==> config.mk <==
export PLATFORM = asap7
export DESIGN_NAME = tdc_event_readout
export DESIGN_NICKNAME = d
export VERILOG_FILES = /design/src/rtl/tdc_event_readout.sv
export SDC_FILE = /design/constraint.sdc
export NUM_CORES = 1
export LEC_CHECK = 0
export BUFFER_PORTS_ARGS = -buffer_cell BUFx2_ASAP7_75t_R
export CORE_MARGIN = 1
export CORE_UTILIZATION = 33
export CORNER = WC
export CTS_BUF_LIST = BUFx4_ASAP7_75t_R BUFx8_ASAP7_75t_R
export DETAILED_ROUTE_END_ITERATION = 10
export PLACE_DENSITY = 0.6
export SLEW_MARGIN = 20
export SYNTH_ARGS = -nofsm -noshare
export SYNTH_HDL_FRONTEND = slang
export SYNTH_SLANG_ARGS = --single-unit
export TNS_END_PERCENT = 1
==> constraint.sdc <==
# times in ps, capacitances in fF
create_clock -name clk -period 587 [get_ports clk]
set_input_delay 29.35 -clock clk [delete_from_list [all_inputs] [get_ports clk]]
set_output_delay 29.35 -clock clk [all_outputs]
set_load 2 [all_outputs]
==> src/rtl/tdc_event_readout.sv <==
// Event readout FIFO behind a TDC channel: captures timestamp/pulse width per event, clears the TDC,
// and serves each stored event as two 32-bit words. Optional macro TDC_READOUT_MINTOT_FILTER_EN drops short pulses.
module tdc_event_readout #(
    parameter int          DEPTH   = 16,
    parameter logic [31:0] MIN_TOT = 32'd4
) (
    input  logic                       clk,
    input  logic                       reset,
    input  logic                       i_hasEvent,
    input  logic [31:0]                i_timestamp,
    input  logic [31:0]                i_pulseWidth,
    output logic                       o_clear,
    input  logic                       i_rd_en,
    output logic                       o_rd_valid,
    output logic [31:0]                o_rd_data,
    output logic                       o_rd_last,
    output logic [$clog2(DEPTH):0]     o_level,
    output logic [15:0]                o_overflow_cnt
);

    localparam int AW = $clog2(DEPTH);
    localparam int LW = AW + 1;

    typedef enum logic [1:0] {
        IDLE     = 2'd0,
        CLEAR    = 2'd1,
        WAIT_LOW = 2'd2
    } state_t;

    state_t          state_q, state_d;
    logic [AW-1:0]   wr_ptr_q, wr_ptr_d;
    logic [AW-1:0]   rd_ptr_q, rd_ptr_d;
    logic [LW-1:0]   level_q, level_d;
    logic            word_sel_q, word_sel_d;
    logic [15:0]     ovf_q, ovf_d;

    logic [63:0]     fifo_mem [DEPTH];
    logic [63:0]     head_entry;
    logic            wr_en;
    logic            keep_event;
    logic            full;
    logic            pop_word;
    logic            pop_entry;

`ifdef TDC_READOUT_MINTOT_FILTER_EN
    assign keep_event = (i_pulseWidth >= MIN_TOT);
`else
    logic unused_min_tot;
    assign unused_min_tot = ^MIN_TOT;
    assign keep_event     = 1'b1;
`endif

    assign full      = (level_q == LW'(DEPTH));
    assign pop_word  = i_rd_en && (level_q != '0);
    assign pop_entry = pop_word && word_sel_q;

    // Capture FSM: one capture per hasEvent assertion, then a one-cycle clear.
    always_comb begin
        state_d = state_q;
        wr_en   = 1'b0;
        ovf_d   = ovf_q;
        o_clear = 1'b0;
        case (state_q)
            IDLE: begin
                if (i_hasEvent) begin
                    state_d = CLEAR;
                    if (keep_event) begin
                        if (!full) begin
                            wr_en = 1'b1;
                        end else if (ovf_q != 16'hFFFF) begin
                            ovf_d = ovf_q + 16'd1;
                        end
                    end
                end
            end
            CLEAR: begin
                o_clear = 1'b1;
                state_d = WAIT_LOW;
            end
            WAIT_LOW: begin
                if (!i_hasEvent) begin
                    state_d = IDLE;
                end
            end
            default: state_d = IDLE;
        endcase
    end

    always_comb begin
        wr_ptr_d   = wr_ptr_q + AW'(wr_en);
        rd_ptr_d   = rd_ptr_q + AW'(pop_entry);
        level_d    = level_q + LW'(wr_en) - LW'(pop_entry);
        word_sel_d = word_sel_q;
        if (pop_word) begin
            word_sel_d = ~word_sel_q;
        end
    end

    always_ff @(posedge clk or posedge reset) begin
        if (reset) begin
            state_q    <= IDLE;
            wr_ptr_q   <= '0;
            rd_ptr_q   <= '0;
            level_q    <= '0;
            word_sel_q <= 1'b0;
            ovf_q      <= '0;
        end else begin
            state_q    <= state_d;
            wr_ptr_q   <= wr_ptr_d;
            rd_ptr_q   <= rd_ptr_d;
            level_q    <= level_d;
            word_sel_q <= word_sel_d;
            ovf_q      <= ovf_d;
        end
    end

    // Storage needs no reset: pointers and level define which entries are live.
    always_ff @(posedge clk) begin
        if (wr_en) begin
            fifo_mem[wr_ptr_q] <= {i_timestamp, i_pulseWidth};
        end
    end

    assign head_entry     = fifo_mem[rd_ptr_q];
    assign o_rd_valid     = (level_q != '0);
    assign o_rd_last      = word_sel_q;
    assign o_rd_data      = !o_rd_valid ? 32'd0 :
                            (word_sel_q ? head_entry[31:0] : head_entry[63:32]);
    assign o_level        = level_q;
    assign o_overflow_cnt = ovf_q;

endmodule

== Word level (Yosys, flattened, before mapping) ==
Memories as Yosys holds them, arrays and structs flattened.
Index checks and enable logic that the tools add are counted.

* Eq/ne operators: 6
* Reductions and logical operators: 6
* $mul: 0
* Shift operators: 0
* Add/subtract/negate cells: 5
* $lt $le $gt $ge: 0
* Bitwise operators: 1
* Mux-type cells: 11
* Divide/modulo/power cells: 0

{| class="wikitable"
|+ Operators by type and width
! operator !! count
|-
| $mux 32 || 2
|-
| $add 16x1->16 const B || 1
|-
| $ne 16x16->1 const B || 1
|-
| $add 4x1->4 || 2
|-
| $mux 1 || 6
|-
| $pmux 2 s3 || 1
|-
| $add 5x1->5 || 1
|-
| $eq 5x5->1 const B || 1
|-
| $reduce_bool 5->1 || 1
|-
| $sub 5x1->5 || 1
|-
| $mux 2 || 2
|-
| $ne 2x2->1 const B || 2
|-
| $reduce_and 4->1 || 1
|-
| $eq 2x1->1 const B || 1
|-
| $eq 2x2->1 const B || 1
|-
| $logic_and 1x1->1 || 2
|-
| $logic_not 2->1 || 1
|-
| $reduce_and 2->1 || 1
|-
| $not 1->1 || 1
|}

* Bits in writable memories: 1024
* Bits of input ports: 68
* Memories: 1
* Flip-flop bits (word level): 32
* Logic and storage cells: 36
* Output and inout port bits: 56
* Latch bits: 0
* Memory bits (read-only): 0

{| class="wikitable"
|+ Memory list
! name !! depth !! bits a word !! read ports !! clocked after Yosys merged registers in !! wr ports !! RTL line !! RTL
|-
| fifo_mem || 16 || 64 || 1 || 0 || 1 || 37 || <nowiki>logic [63:0] fifo_mem [DEPTH];</nowiki>
|}

== Longest topological paths before layout ==
Gate-level depths: netlist of run 1.

* Depth in word-level cells: 6
* Depth in mapped cells: 9
* Mapped depth without buffers: 7

== Worst setup path before layout of run 1 ==
OpenSTA, ideal clock, no wires.

* Path kind: register to register
* Start point: reg level_q[2], in the netlist o_level[2]
* End point: reg level_q[2], in the netlist o_level[2]
* Slack: 87.7 ps
* Buffers on the path: 1
* Data arrival time: 464.7 ps
* Period minus slack after synthesis: 499.3 ps
* Library setup time: 34.6 ps
* Data required time: 552.4 ps
* Cell stages (with the launch flop): 9
* Cells stage by stage: DFFASRHQNx1 AND5x1 OR3x1 BUFx2 XNOR2x2 NAND2x1 FAx1 XNOR2x2 XNOR2x2

* Longest elaborated chain between the ends: 6
* Elaborated cells on any way between the ends: 9
* Those cells by class: add/sub (2); eq/ne (1); mux (3); reduce/logical (3)

{| class="wikitable"
|+ Ends and longest elaborated chain
! item !! RTL line !! RTL
|-
| from (decl) || 33 || <nowiki>logic [LW-1:0] level_q, level_d;</nowiki>
|-
| from (signal assigned) || 111 || <nowiki>level_q <= level_d;</nowiki>
|-
| $eq 5x5->1 || 53 || <nowiki>assign full = (level_q == LW'(DEPTH));</nowiki>
|-
| $mux 1 || 68 || <nowiki>if (!full) begin</nowiki>
|-
| $mux 1 || 65 || <nowiki>if (i_hasEvent) begin</nowiki>
|-
| $mux 1 || 63 || <nowiki>case (state_q)</nowiki>
|-
| $add 5x1->5 || 92 || <nowiki>level_d = level_q + LW'(wr_en) - LW'(pop_entry);</nowiki>
|-
| $sub 5x1->5 (*) || 92 ||
|-
| net level_d[2] || 33 ||
|}

Mark *: on every way through the listed nets, which the timed path passes. The rest lies on a longest branch.
A chain may end at the register's enable or synchronous reset.

== Final worst setup path of run 1 ==
* Start point: reg rd_ptr_q[1]
* End point: out o_rd_data[0]

* Longest elaborated chain between the ends: 3

{| class="wikitable"
|+ Ends and longest elaborated chain
! item !! RTL line !! RTL
|-
| from (decl) || 32 || <nowiki>logic [AW-1:0] rd_ptr_q, rd_ptr_d;</nowiki>
|-
| from (signal assigned) || 110 || <nowiki>rd_ptr_q <= rd_ptr_d;</nowiki>
|-
| $mem_v2 16x64 || -- ||
|-
| $mux 32 || 128 || <nowiki>(word_sel_q ? head_entry[31:0] : head_entry[63:32]);</nowiki>
|-
| $mux 32 || 127 || <nowiki>assign o_rd_data = !o_rd_valid ? 32'd0 :</nowiki>
|-
| to (decl) || 15 || <nowiki>output logic [31:0] o_rd_data,</nowiki>
|}

No other way between the ends.

==> summary.md, run 1 <==
| Metric | Value |
|---|---|
| Outcome | complete, but fails checks |
| Violations in the final reports | setup timing |
| Die area | 0.00231 mm2 |
| Hold worst-path end | fifo_mem[8][13] |
| RSZ-0062 raised after global routing | yes |
| Reg-to-reg slack, setup | 24 ps |
| Reg-to-reg endpoint | fifo_mem[1][41] |
| Power share of the clock group | 15.9% |
| Most common cell in the netlist | DFFHQNx1 |
| Routed length on M2 | 7340 um |
| Sw frac | 32.5% |
| Diodes inserted | 0 |
| M3 track demand over resource | 17.8% |
| Worst-case setup margin in the final layout | -115 ps |
| Detailed placement HPWL | 11,100 um |
| Cell leakage power | 8760 nW |
| Post-Syn Area | 701 um2 |
| Mean instance size in the synthesized netlist | 0.129 um2 |
| Num rows | 170 |
| Cell depth of the worst flop-to-flop path | 8 |
| Sort of element at the start of the critical path | flop |
| Distinct cells, synth | 35 |
| Fin. Hold Viols | 0 |
| Source of the worst register-to-register timing path | o_level[1] |
| Register area | 311 um2 |
| Final wirelength | 17,800 um |
| Critical path endpoint category | output pin |
| Worst clock skew on the final layout | 14.0 ps |
| Worst-Skew Late Latency | 156 ps |
| # setup viols final | 32 |
| Area of combinational cells with multiple inputs | 328 um2 |
| Buffer levels on the longest clock path | 3 |
| Input/output buffers | 123 |
| Worst vdd rail ir drop | 3620 uV |
| Maximum clock rate | 1430 MHz |
| Path type of the worst setup path | flop to output pin |
| Antenna-violating nets left | 0 |
| Global routing M2 resource utilization | 22.2% |
| Remaining Overflow, GRT | 0 |
| Share of synthesized registers carrying an async set or reset | 3.03% |
| Register share of total power | 39.9% |
| Vias in the first global route | 43,200 |
| Number of vias per cell after detailed routing | 7.77 |
| Remaining DRCs | 0 |
| Placed Area | 707 um2 |
| CTS tree | built |
| Part of the Yosys area used for sequential elements | 44.3% |
| Cell taking the most area after synthesis | DFFHQNx1 |
| Ports | 124 |
| Logic gate share of total power | 44.2% |
| Min-delay worst type | input pin to flop |
| M3 wire length | 8390 um |
| Count of TritonRoute iterations in the first routing pass | 4 |
| Die outline width | 48.1 um |
| Number of violations reported at the end of detailed-routing iteration 0 | 1,220 |
| Tot Pwr | 0.00974 W |
| Area inside the core boundary | 0.00211 mm2 |
| First-pass GRT wire length | 25,800 um |
| Total M4 wirelength after detailed routing | 1660 um |
| Worst path arrival time | 672 ps |
| Clock sinks | 1,056 |
| Clock input transition at the sequential cells of the worst setup and hold paths | 23 ps |
| CTS HTree Levels | 4 |
| Portion of the clock cycle consumed by the worst path in the final layout | 120% |
| Routed WL per cell | 2.80 um |
| Number of pins with negative max-slew slack in the final report | 0 |
| Setup total negative slack | -3339 ps |
| Busiest metal layer after global routing | M2 |
| Warning count from the yosys run | 1 |
| Maximum net fanout on the critical path | 15 |
| Weighted congestion at the end of routability-driven global placement | 0.579 |
| Worst Tran Pin Value | 158 ps |
| Cells on Worst Hold Path | 5 |
| Top-area cell type share of the netlist area | 42.6% |
| Most used DFF post-synth | DFFHQNx1 |
| Total power density per cell area | 12,500 mW/mm2 |
| Synth-to-Final Area Change | 11.1% |
| Vias after detailed routing | 49,200 |
| Maximum number of pins on one net before global-route repair | 45 |
| Number of clock buffers inserted by TritonCTS | 138 |
| Layout cell share with drive strength beyond 1 | 29.6% |
| Root buffer cell | BUFx8 |
| Internal Pwr Total | 0.00657 W |
| Critical Path RT | 558 ps |
| Die Ht | 48.1 um |
| M4 global-route usage | 2.18% |
| Initial Utilization | 33.2% |
| Global-route usage over all layers | 8.97% |
| Most frequent cells after synthesis | DFFHQNx1, AO21x1, NOR2x1 |
| Power dissipated by switching net loads | 0.00316 W |
| Summed area of non-filler cells in the final layout | 779 um2 |
| Worst Hold Launch | i_pulseWidth[13] |
| Largest cells by area after synthesis | DFFHQNx1, AO21x1, NOR2x1 |
| Final nets | 5,870 |
| Min Tclk post-route | 702 ps |
| Worst-case headroom to the max-slew limit | 50.7% |
| Max capacitance violation total | 0 |
| Cells after synthesis | 5,452 |
| Final-layout fill cell count | 9,753 |
| Seq cells post-synth | 1,056 |
==> per-stage QoR <==
step                      hold WS [ps]  worst slack (ps)  cells  util, %
after global placement            95.6              12.0   5775     33.5
after CTS                        0.267              -126   6318     36.8
after global routing              4.92              -142   6331     36.9
after detailed placement          96.1              7.93   5775     33.5
after floorplan                   42.1              87.7   5483        -
final                             18.9              -115   6331     36.9
==> cell families (layout without fill, tap and decap cells) <==
family                   after synthesis  after routing  share of synthesized area (%)
XOR/XNOR                              19             19                          0.435
other                                  1             32                        0.00624
adder cells (fa/ha/maj)                1              1                         0.0291
flip-flops                          1056           1056                           44.3
AO/OA/AOI/OAI                       1688           1688                           24.4
AND/OR/NAND/NOR                     1741           1741                           21.9
buffers and inverters                946           1368                           8.91
==> registers in the layout, summed over array words and instances (netlist names) <==
| register | count |
|---|---|
| fifo_mem | 1024 |
| o_level | 5 |
| o_overflow_cnt | 16 |
| o_rd_last | 1 |
| rd_ptr_q | 4 |
| state_q | 2 |
| wr_ptr_q | 4 |
==> critical path, stage by stage, from the launching register on <==
cell and delay, ps:
DFFASRHQNx1 93, BUFx6f 47, BUFx6f 45, CKINVDCx16 24, BUFx12f 37, BUFx6f 39
NAND2x1 15, AO33x2 60, OR4x1 58, AND4x1 39, BUFx2 40
==> area by class of cell <==
cell class / count / area share [%]
flip-flops and latches: 1056 / 39.9
repair inverters: 1 / 0.0150
inverters: 441 / 2.55
multi-input cells: 3449 / 42.2
well taps: 426 / 1.60
clock inverters: 23 / 0.541
repair buffers: 682 / 8.53
tie cells: 32 / 0.180
clock buffers: 221 / 4.50
==> worst max path at each step <==
stage	slack, ps	from	endpoint	depth (start not counted)
4_1_cts	-126	rd_ptr_q[1]	o_rd_data[2]	9
2_1_floorplan	88	o_level[2]	o_level[2]	8
6_report	-115	rd_ptr_q[1]	o_rd_data[0]	10
5_1_grt	-142	rd_ptr_q[1]	o_rd_data[0]	10
3_5_place_dp	8	rd_ptr_q[1]	o_rd_data[12]	8
3_3_place_gp	12	rd_ptr_q[1]	o_rd_data[3]	9
==> routing by layer <==
metal / up-vias / share of wire [%]
M1: 18800 / -
M2: 27500 / 41
M3: 2543 / 47
M4: 361 / 9.3
M5: 2 / 2.0
M6: 0 / 0
M7: - / 0
==> power groups by stage <==
stage / Combinational (W) / Sequential (W) / Clock (W)
final: 0.00431 / 0.00388 / 0.00155
after global routing: 0.00451 / 0.00394 / 0.00163
after CTS: 0.00429 / 0.00388 / 0.00156
after detailed placement: 0.00398 / 0.00394 / 0
after global placement: 0.00397 / 0.00394 / 0
after floorplan: 0.00348 / 0.00388 / 0
==> what timing repair did <==
| item | 4_1_cts | 5_1_grt |
|---|---|---|
| setup buffers | 10 | 9 |
| gates cloned | 21 | 0 |
| endpoints found under the hold margin | 1062 | 4 |
| gates resized for setup | 204 | 12 |
| endpoints found under the setup margin | 32 | 47 |
| pin swaps | 19 | 8 |
| hold buffers | 268 | 2 |
==> layout by cell type, fill, tap and decap left out, types with 3 or more instances in the layout <==
cell	instances
DFFHQNx1	1024
AO21x1	935
NOR2x1	859
NAND2x1	641
BUFx2	465
INVx1	434
OA211x2	402
BUFx8	171
OA21x2	149
BUFx6f	86
OA33x2	64
OR2x2	57
OAI21x1	53
BUFx4	53
OR4x1	52
BUFx3	49
AND3x1	48
AND2x2	40
BUFx12f	40
DFFASRHQNx1	32
TIEHIx1	32
AO33x2	30
AO21x2	29
AND4x1	21
BUFx5	21
XNOR2x2	19
AO222x2	17
BUFx4f	14
INVx2	8
OR3x1	8
INVx6	7
AOI21x1	6
CKINVDCx6p67	6
OR5x1	4
BUFx10	4
AND2x4	3
INVx4	3
Note: power is estimated with default switching activity, not from simulation.
==> inputs of run 2 (changes only) <==
- ABC_AREA: default -> 1
==> summary.md, run 2 <==
| Metric | Value |
|---|---|
| Diodes inserted | 0 |
| Num rows | 172 |
| Most used DFF post-synth | DFFHQNx1 |
| Critical path endpoint category | output pin |
| Path type of the worst setup path | flop to output pin |
| Most used cells in the layout excluding fill and tap cells | AO21x1, NOR2x1, DFFHQNx1, BUFx2, OAI21x1 |
| Min Tclk post-route | 691 ps |
| Hold WS | 20.0 ps |
| CTS tree | built |
| Distinct cells, synth | 34 |
| Register with the most flip-flops | fifo_mem |
| Sort of element at the start of the critical path | flop |
| Root buffer cell | BUFx8 |
| CTS HTree Levels | 4 |
| Critical Path RT | 558 ps |
| First-pass GRT wire length | 26,500 um |
| Max reg flops | 1,024 |
| Reg-to-reg slack, setup | 16 ps |
| Worst path arrival time | 661 ps |
| Portion of the clock cycle consumed by the worst path in the final layout | 118% |
| Die area | 0.00236 mm2 |
| Seq cells post-synth | 1,056 |
| Maximum number of pins on one net before global-route repair | 70 |
| Cell leakage power | 9010 nW |
| Remaining DRCs | 0 |
| Worst clock skew on the final layout | 10.5 ps |
| Slowest cell on the critical path | DFFASRHQNx1 |
| Worst Tran Pin Value | 255 ps |
| Worst-case setup margin in the final layout | -104 ps |
| Area inside the core boundary | 0.00216 mm2 |
| Number of pins with negative max-slew slack in the final report | 0 |
| Vias in the first global route | 44,200 |
| Global-route usage over all layers | 8.94% |
| Final wirelength | 18,400 um |
| Worst vdd rail ir drop | 4110 uV |
| Layout cell share with drive strength beyond 1 | 24.4% |
| Number of violations reported at the end of detailed-routing iteration 0 | 971 |
| Most common cell in the netlist | AO21x1 |
| Detailed placement HPWL | 11,300 um |
| Top-area cell type share of the netlist area | 41.7% |
| Worst-Skew Late Latency | 153 ps |
| Final nets | 5,864 |
| Clock sinks | 1,056 |
| Warning count from the yosys run | 1 |
| Initial Utilization | 33.1% |
| RSZ-0062 raised after global routing | yes |
| Maximum net fanout on the critical path | 15 |
| Setup total negative slack | -2839 ps |
| Share of synthesized registers carrying an async set or reset | 3.03% |
| Final core area utilization | 36.8% |
| Clock input transition at the sequential cells of the worst setup and hold paths | 23 ps |
| Buffer levels on the longest clock path | 3 |
| Antenna-violating nets left | 0 |
| Part of the Yosys area used for sequential elements | 43.4% |
| # setup viols final | 32 |
| Synth-to-Final Area Change | 10.9% |
| Number of vias per cell after detailed routing | 7.90 |
| Maximum clock rate | 1450 MHz |
| Remaining Overflow, GRT | 0 |
| Violations in the final reports | setup timing |
| Tot Pwr | 0.0104 W |
| Post-Syn Area | 716 um2 |
| Fin. Hold Viols | 0 |
| Min-delay worst type | input pin to flop |
| Total power density per cell area | 13,100 mW/mm2 |
| Worst-case headroom to the max-slew limit | 20.2% |
| Mean instance size in the synthesized netlist | 0.132 um2 |
| CP max stage delay | 100 ps |
| Weighted congestion at the end of routability-driven global placement | 0.560 |
| Ports | 124 |
| Outcome | complete, but fails checks |
| Routed WL per cell | 2.91 um |
| Most common cell after layout, fill and taps aside | AO21x1 |
| Input/output buffers | 123 |
| Count of TritonRoute iterations in the first routing pass | 5 |
| Max capacitance violation total | 0 |
| Largest cells by area after synthesis | DFFHQNx1, AO21x1, NOR2x1 |
| Die outline width | 48.6 um |
| Die Ht | 48.6 um |
| Cells after synthesis | 5,422 |
| Vias after detailed routing | 50,000 |
| Crit path cell chain | BUFx6f > INVx8 > BUFx12f > BUFx12f > AO21x1 > OA22x2 > AOI21x1 > OA21x2 > OAI21x1 > AOI21x1 > BUFx3 |
| Most frequent cells after synthesis | AO21x1, NOR2x1, DFFHQNx1 |
| Cell taking the most area after synthesis | DFFHQNx1 |
| Number of clock buffers inserted by TritonCTS | 137 |
[run 2: cell types whose count changed in the layout (fill, tap and decap cells not counted), moves of 45 or more]
| cell | delta |
|---|---|
| AND2x2 | +214 |
| OR4x1 | -52 |
| OA22x2 | +54 |
| AOI21x1 | +97 |
| AO21x1 | +717 |
| OAI21x1 | +233 |
| NOR2x1 | +261 |
| OAI22x1 | +60 |
| NAND2x1 | -596 |
| INVx1 | -402 |
| OR2x2 | -45 |
| OA33x2 | -64 |
| OA211x2 | -402 |
[run 2: layout make-up]
type	instances	area, um2
Sequential cell	1056	311
Clock buffer	215	34.1
Timing Repair Buffer	716	72.7
Multi-Input combinational cell	3811	358
Tap cell	431	12.6
Inverter	40	2.10
Timing Repair inverter	1	0.0583
Fill cell	9941	1370
Tie cell	32	1.40
Clock inverter	24	1.88
[run 2: final timing paths]
path,end,start,depth (start not counted)
max in group asynchronous,o_level[1],reset,7
worst max-delay path,o_rd_data[21],rd_ptr_q[0],11
worst min-delay path,state_q[0],i_hasEvent,6
worst max register to register,fifo_mem[14][44],o_level[3],10
worst min register to register,o_overflow_cnt[14],o_overflow_cnt[15],1
min in group asynchronous,o_level[0],reset,7
[run 2: power breakdown]
part	internal (W)	switching [W]	leakage, nW
Clock	0.000875	0.000618	659
Combinational	0.00267	0.00236	4990
Sequential	0.00330	0.000597	3360
Total	0.00685	0.00358	9010
[run 2: worst max-delay path, delay by kind of cell, from the launching register on]
kind	cells	cell delay, ps
AO/OA/AOI/OAI	6	211
buffers and inverters	5	180
flip-flops	1	100
[run 2: per-stage QoR]
step | area (um2) | setup WS [ps] | cells
6_report | 794 | -104 | 6326
4_1_cts | 789 | -114 | 6309
5_1_grt | 794 | -127 | 6326
3_5_place_dp | 724 | 19.7 | 5773
3_3_place_gp | 724 | 22.8 | 5773
2_1_floorplan | 717 | 58.1 | 5453
[run 2: per-layer routing]
metal | share of wire [%] | track usage (%) | wire length (um)
M7 | 0 | 0 | 0
M6 | 0 | 0 | 0
M5 | 1.7 | 1.29 | 307
M4 | 8.4 | 1.85 | 1540
M3 | 48 | 18.2 | 8910
M2 | 41 | 22.1 | 7630
[run 2: logic make-up (layout without fill, tap and decap cells)]
logic type               after synthesis  after routing  synth area share, %
flip-flops                          1056           1056                 43.4
buffers and inverters                554            996                 6.61
XOR/XNOR                              24             24                0.538
AND/OR/NAND/NOR                     1498           1498                 18.5
adder cells (fa/ha/maj)                1              1               0.0285
AO/OA/AOI/OAI                       2288           2288                 30.9
other                                  1             32              0.00611
[run 2: repair_timing]
| action | in CTS | in global routing |
|---|---|---|
| resized for setup | 163 | 58 |
| setup buffers | 14 | 4 |
| hold buffers | 269 | 0 |
| gates cloned | 14 | 14 |
| setup endpoints to repair | 32 | 43 |
| hold endpoints to repair | 1064 | 0 |
| pin swaps | 37 | 34 |
==> inputs of run 3 (changes only) <==
- BUFFER_PORTS_ARGS: -buffer_cell BUFx2_ASAP7_75t_R -> default
- CTS_BUF_LIST: BUFx4_ASAP7_75t_R BUFx8_ASAP7_75t_R -> default
- DONT_BUFFER_PORTS: default -> 1
- PLACE_DENSITY: 0.6 -> 0.59
- RECOVER_POWER: default -> 50
==> summary.md, run 3 (same netlist as run 2, synthesis figures left out) <==
| Metric | Value |
|---|---|
| Sort of element at the start of the critical path | flop |
| Cell leakage power | 8610 nW |
| Final core area utilization | 35.9% |
| Initial Utilization | 33.1% |
| Area of combinational cells with multiple inputs | 358 um2 |
| Outcome | complete, but fails checks |
| Clock sinks | 1,056 |
| Family with the most delay on the worst path | compound AO/OA/AOI/OAI gates |
| Vias after detailed routing | 48,600 |
| Remaining Overflow, GRT | 0 |
| Global-route usage over all layers | 8.82% |
| Die outline width | 48.6 um |
| RSZ-0062 raised after global routing | yes |
| Remaining DRCs | 0 |
| Internal Pwr Total | 0.00673 W |
| First-pass GRT wire length | 26,300 um |
| Layout cell share with drive strength beyond 1 | 21.4% |
| Final-layout fill cell count | 9,993 |
| Area inside the core boundary | 0.00216 mm2 |
| Final wirelength | 18,000 um |
| Number of violations reported at the end of detailed-routing iteration 0 | 974 |
| Antenna-violating nets left | 0 |
| CP max stage delay | 87 ps |
| Routed WL per cell | 2.95 um |
| Critical path endpoint category | output pin |
| CTS HTree Levels | 2 |
| Worst clock skew on the final layout | 18.0 ps |
| Buffer levels on the longest clock path | 3 |
| Register area | 311 um2 |
| Sw frac | 34.3% |
| CTS tree | built |
| # setup viols final | 113 |
| Die area | 0.00236 mm2 |
| Root buffer cell | BUFx16f |
| Most common cell after layout, fill and taps aside | AO21x1 |
| Most used cells in the layout excluding fill and tap cells | AO21x1, NOR2x1, DFFHQNx1, BUFx2, OAI21x1 |
| Slowest cell on the critical path | DFFASRHQNx1 |
| Number of clock buffers inserted by TritonCTS | 60 |
| Worst-case setup margin in the final layout | -63.1 ps |
| Worst-Skew Late Latency | 135 ps |
| Most prevalent standard cell on the critical path | BUFx12f |
| Number of pins with negative max-slew slack in the final report | 0 |
| Num rows | 172 |
| Violations in the final reports | setup timing |
| Worst-case headroom to the max-slew limit | 9.57% |
| Ports | 124 |
| Clock input transition at the sequential cells of the worst setup and hold paths | 24 ps |
| Diodes inserted | 0 |
| Power dissipated by switching net loads | 0.00351 W |
| Maximum net fanout on the critical path | 21 |
| Worst Tran Pin Value | 289 ps |
| Total power density per cell area | 13,200 mW/mm2 |
| Maximum clock rate | 1540 MHz |
| Count of TritonRoute iterations in the first routing pass | 4 |
| Number of vias per cell after detailed routing | 7.96 |
| Min-delay worst type | input pin to async pin |
| Portion of the clock cycle consumed by the worst path in the final layout | 111% |
| Max reg flops | 1,024 |
| Final nets | 5,694 |
| Vias in the first global route | 43,100 |
| Input/output buffers | 0 |
| Weighted congestion at the end of routability-driven global placement | 0.563 |
| Bufs and invs on worst path | 4 |
| Crit path cell chain | BUFx6f > INVx8 > BUFx12f > BUFx12f > OA21x2 > OAI21x1 > AND3x1 > AO21x1 > AOI21x1 > AOI211x1 |
| Register share of total power | 38.0% |
| Max capacitance violation total | 0 |
| Maximum number of pins on one net before global-route repair | 63 |
| Critical Path RT | 558 ps |
| Worst slack at placement | 26.7 ps |
| Power share of the clock group | 14.9% |
| Path type of the worst setup path | flop to output pin |
| Die Ht | 48.6 um |
| Worst path arrival time | 621 ps |
| Register with the most flip-flops | fifo_mem |
| Synth-to-Final Area Change | 8.41% |
| Min Tclk post-route | 650 ps |
| Logic gate share of total power | 47.1% |
| Worst vdd rail ir drop | 5190 uV |
| Detailed placement HPWL | 10,900 um |
| Fin. Hold Viols | 0 |
[run 3: cell count changes in the layout (fill, tap and decap cells not counted), sizes merged]
cell,delta
BUF,-208
CKINVDC,+2
INV,-19
[run 3: final timing paths]
path                               startpoint            endpoint  slack [ps]  cells past startpoint
setup / recovery                  rd_ptr_q[0]       o_rd_data[14]         -63                     10
setup reg to reg                   o_level[3]    fifo_mem[11][50]         -34                     11
hold / removal                          reset  o_overflow_cnt[13]          14                      6
max in group asynchronous               reset         wr_ptr_q[3]         368                      8
min in group clk             i_pulseWidth[17]    fifo_mem[10][17]          15                      5
hold reg to reg            o_overflow_cnt[15]  o_overflow_cnt[14]          95                      1
[run 3: worst reg2reg max path, stage delays in order (launching register included)]
cell,delay (ps)
DFFASRHQNx1,88
AND2x2,45
NAND3x1,17
OAI21x1,46
NOR2x1,51
NAND2x1,72
NOR2x1,42
BUFx2,70
BUFx5,81
NOR2x1,26
AO21x1,27
BUFx2,26
[run 3: what timing repair did]
item                       in CTS  in global routing
cloned                         13                  3
hold endpoints to repair     1069                  9
pin swaps                      24                 16
setup buffers                  10                  0
setup endpoints to repair      32                 38
resized for setup             139                 20
hold buffers                  358                  1
[run 3: power groups by stage]
stage / sequential, W / clock [W] / combinational, W
floorplan: 0.00388 / 0 / 0.00400
detailed placement: 0.00395 / 0 / 0.00452
CTS: 0.00390 / 0.00154 / 0.00480
global route: 0.00395 / 0.00159 / 0.00506
global placement: 0.00395 / 0 / 0.00451
finish: 0.00390 / 0.00153 / 0.00482
[run 3: layout make-up]
cell class	instances	share of cell area (%)
Multi-Input combinational cell	3811	46.1
Sequential cell	1056	40.1
Timing Repair Buffer	623	7.55
Clock buffer	100	4.03
Tap cell	431	1.62
Inverter	40	0.263
Tie cell	32	0.180
Clock inverter	7	0.154
Timing Repair inverter	1	0.00752
[run 3: metrics by stage]
stage / setup TNS, ps / cells / total power [W] / hold WS [ps] / cell area, um2
final: -2068 / 6101 / 0.0102 / 13.9 / 776
after global routing: -10044 / 6101 / 0.0106 / 2.02 / 776
after CTS: -1800 / 6093 / 0.0102 / 0.180 / 777
after detailed placement: 0 / 5605 / 0.00847 / 40.6 / 710
after global placement: 0 / 5605 / 0.00846 / 40.7 / 710
after floorplan: 0 / 5453 / 0.00788 / 39.3 / 717
[run 3: layer usage]
| metal | share of wire (%) | wire length [um] | global-route usage, % |
|---|---|---|---|
| M2 | 42 | 7610 | 22.0 |
| M3 | 48 | 8680 | 18.1 |
| M4 | 7.9 | 1430 | 1.60 |
| M5 | 1.5 | 266 | 1.04 |
| M6 | 0 | 0 | 0 |
| M7 | 0 | 0 | 0 |
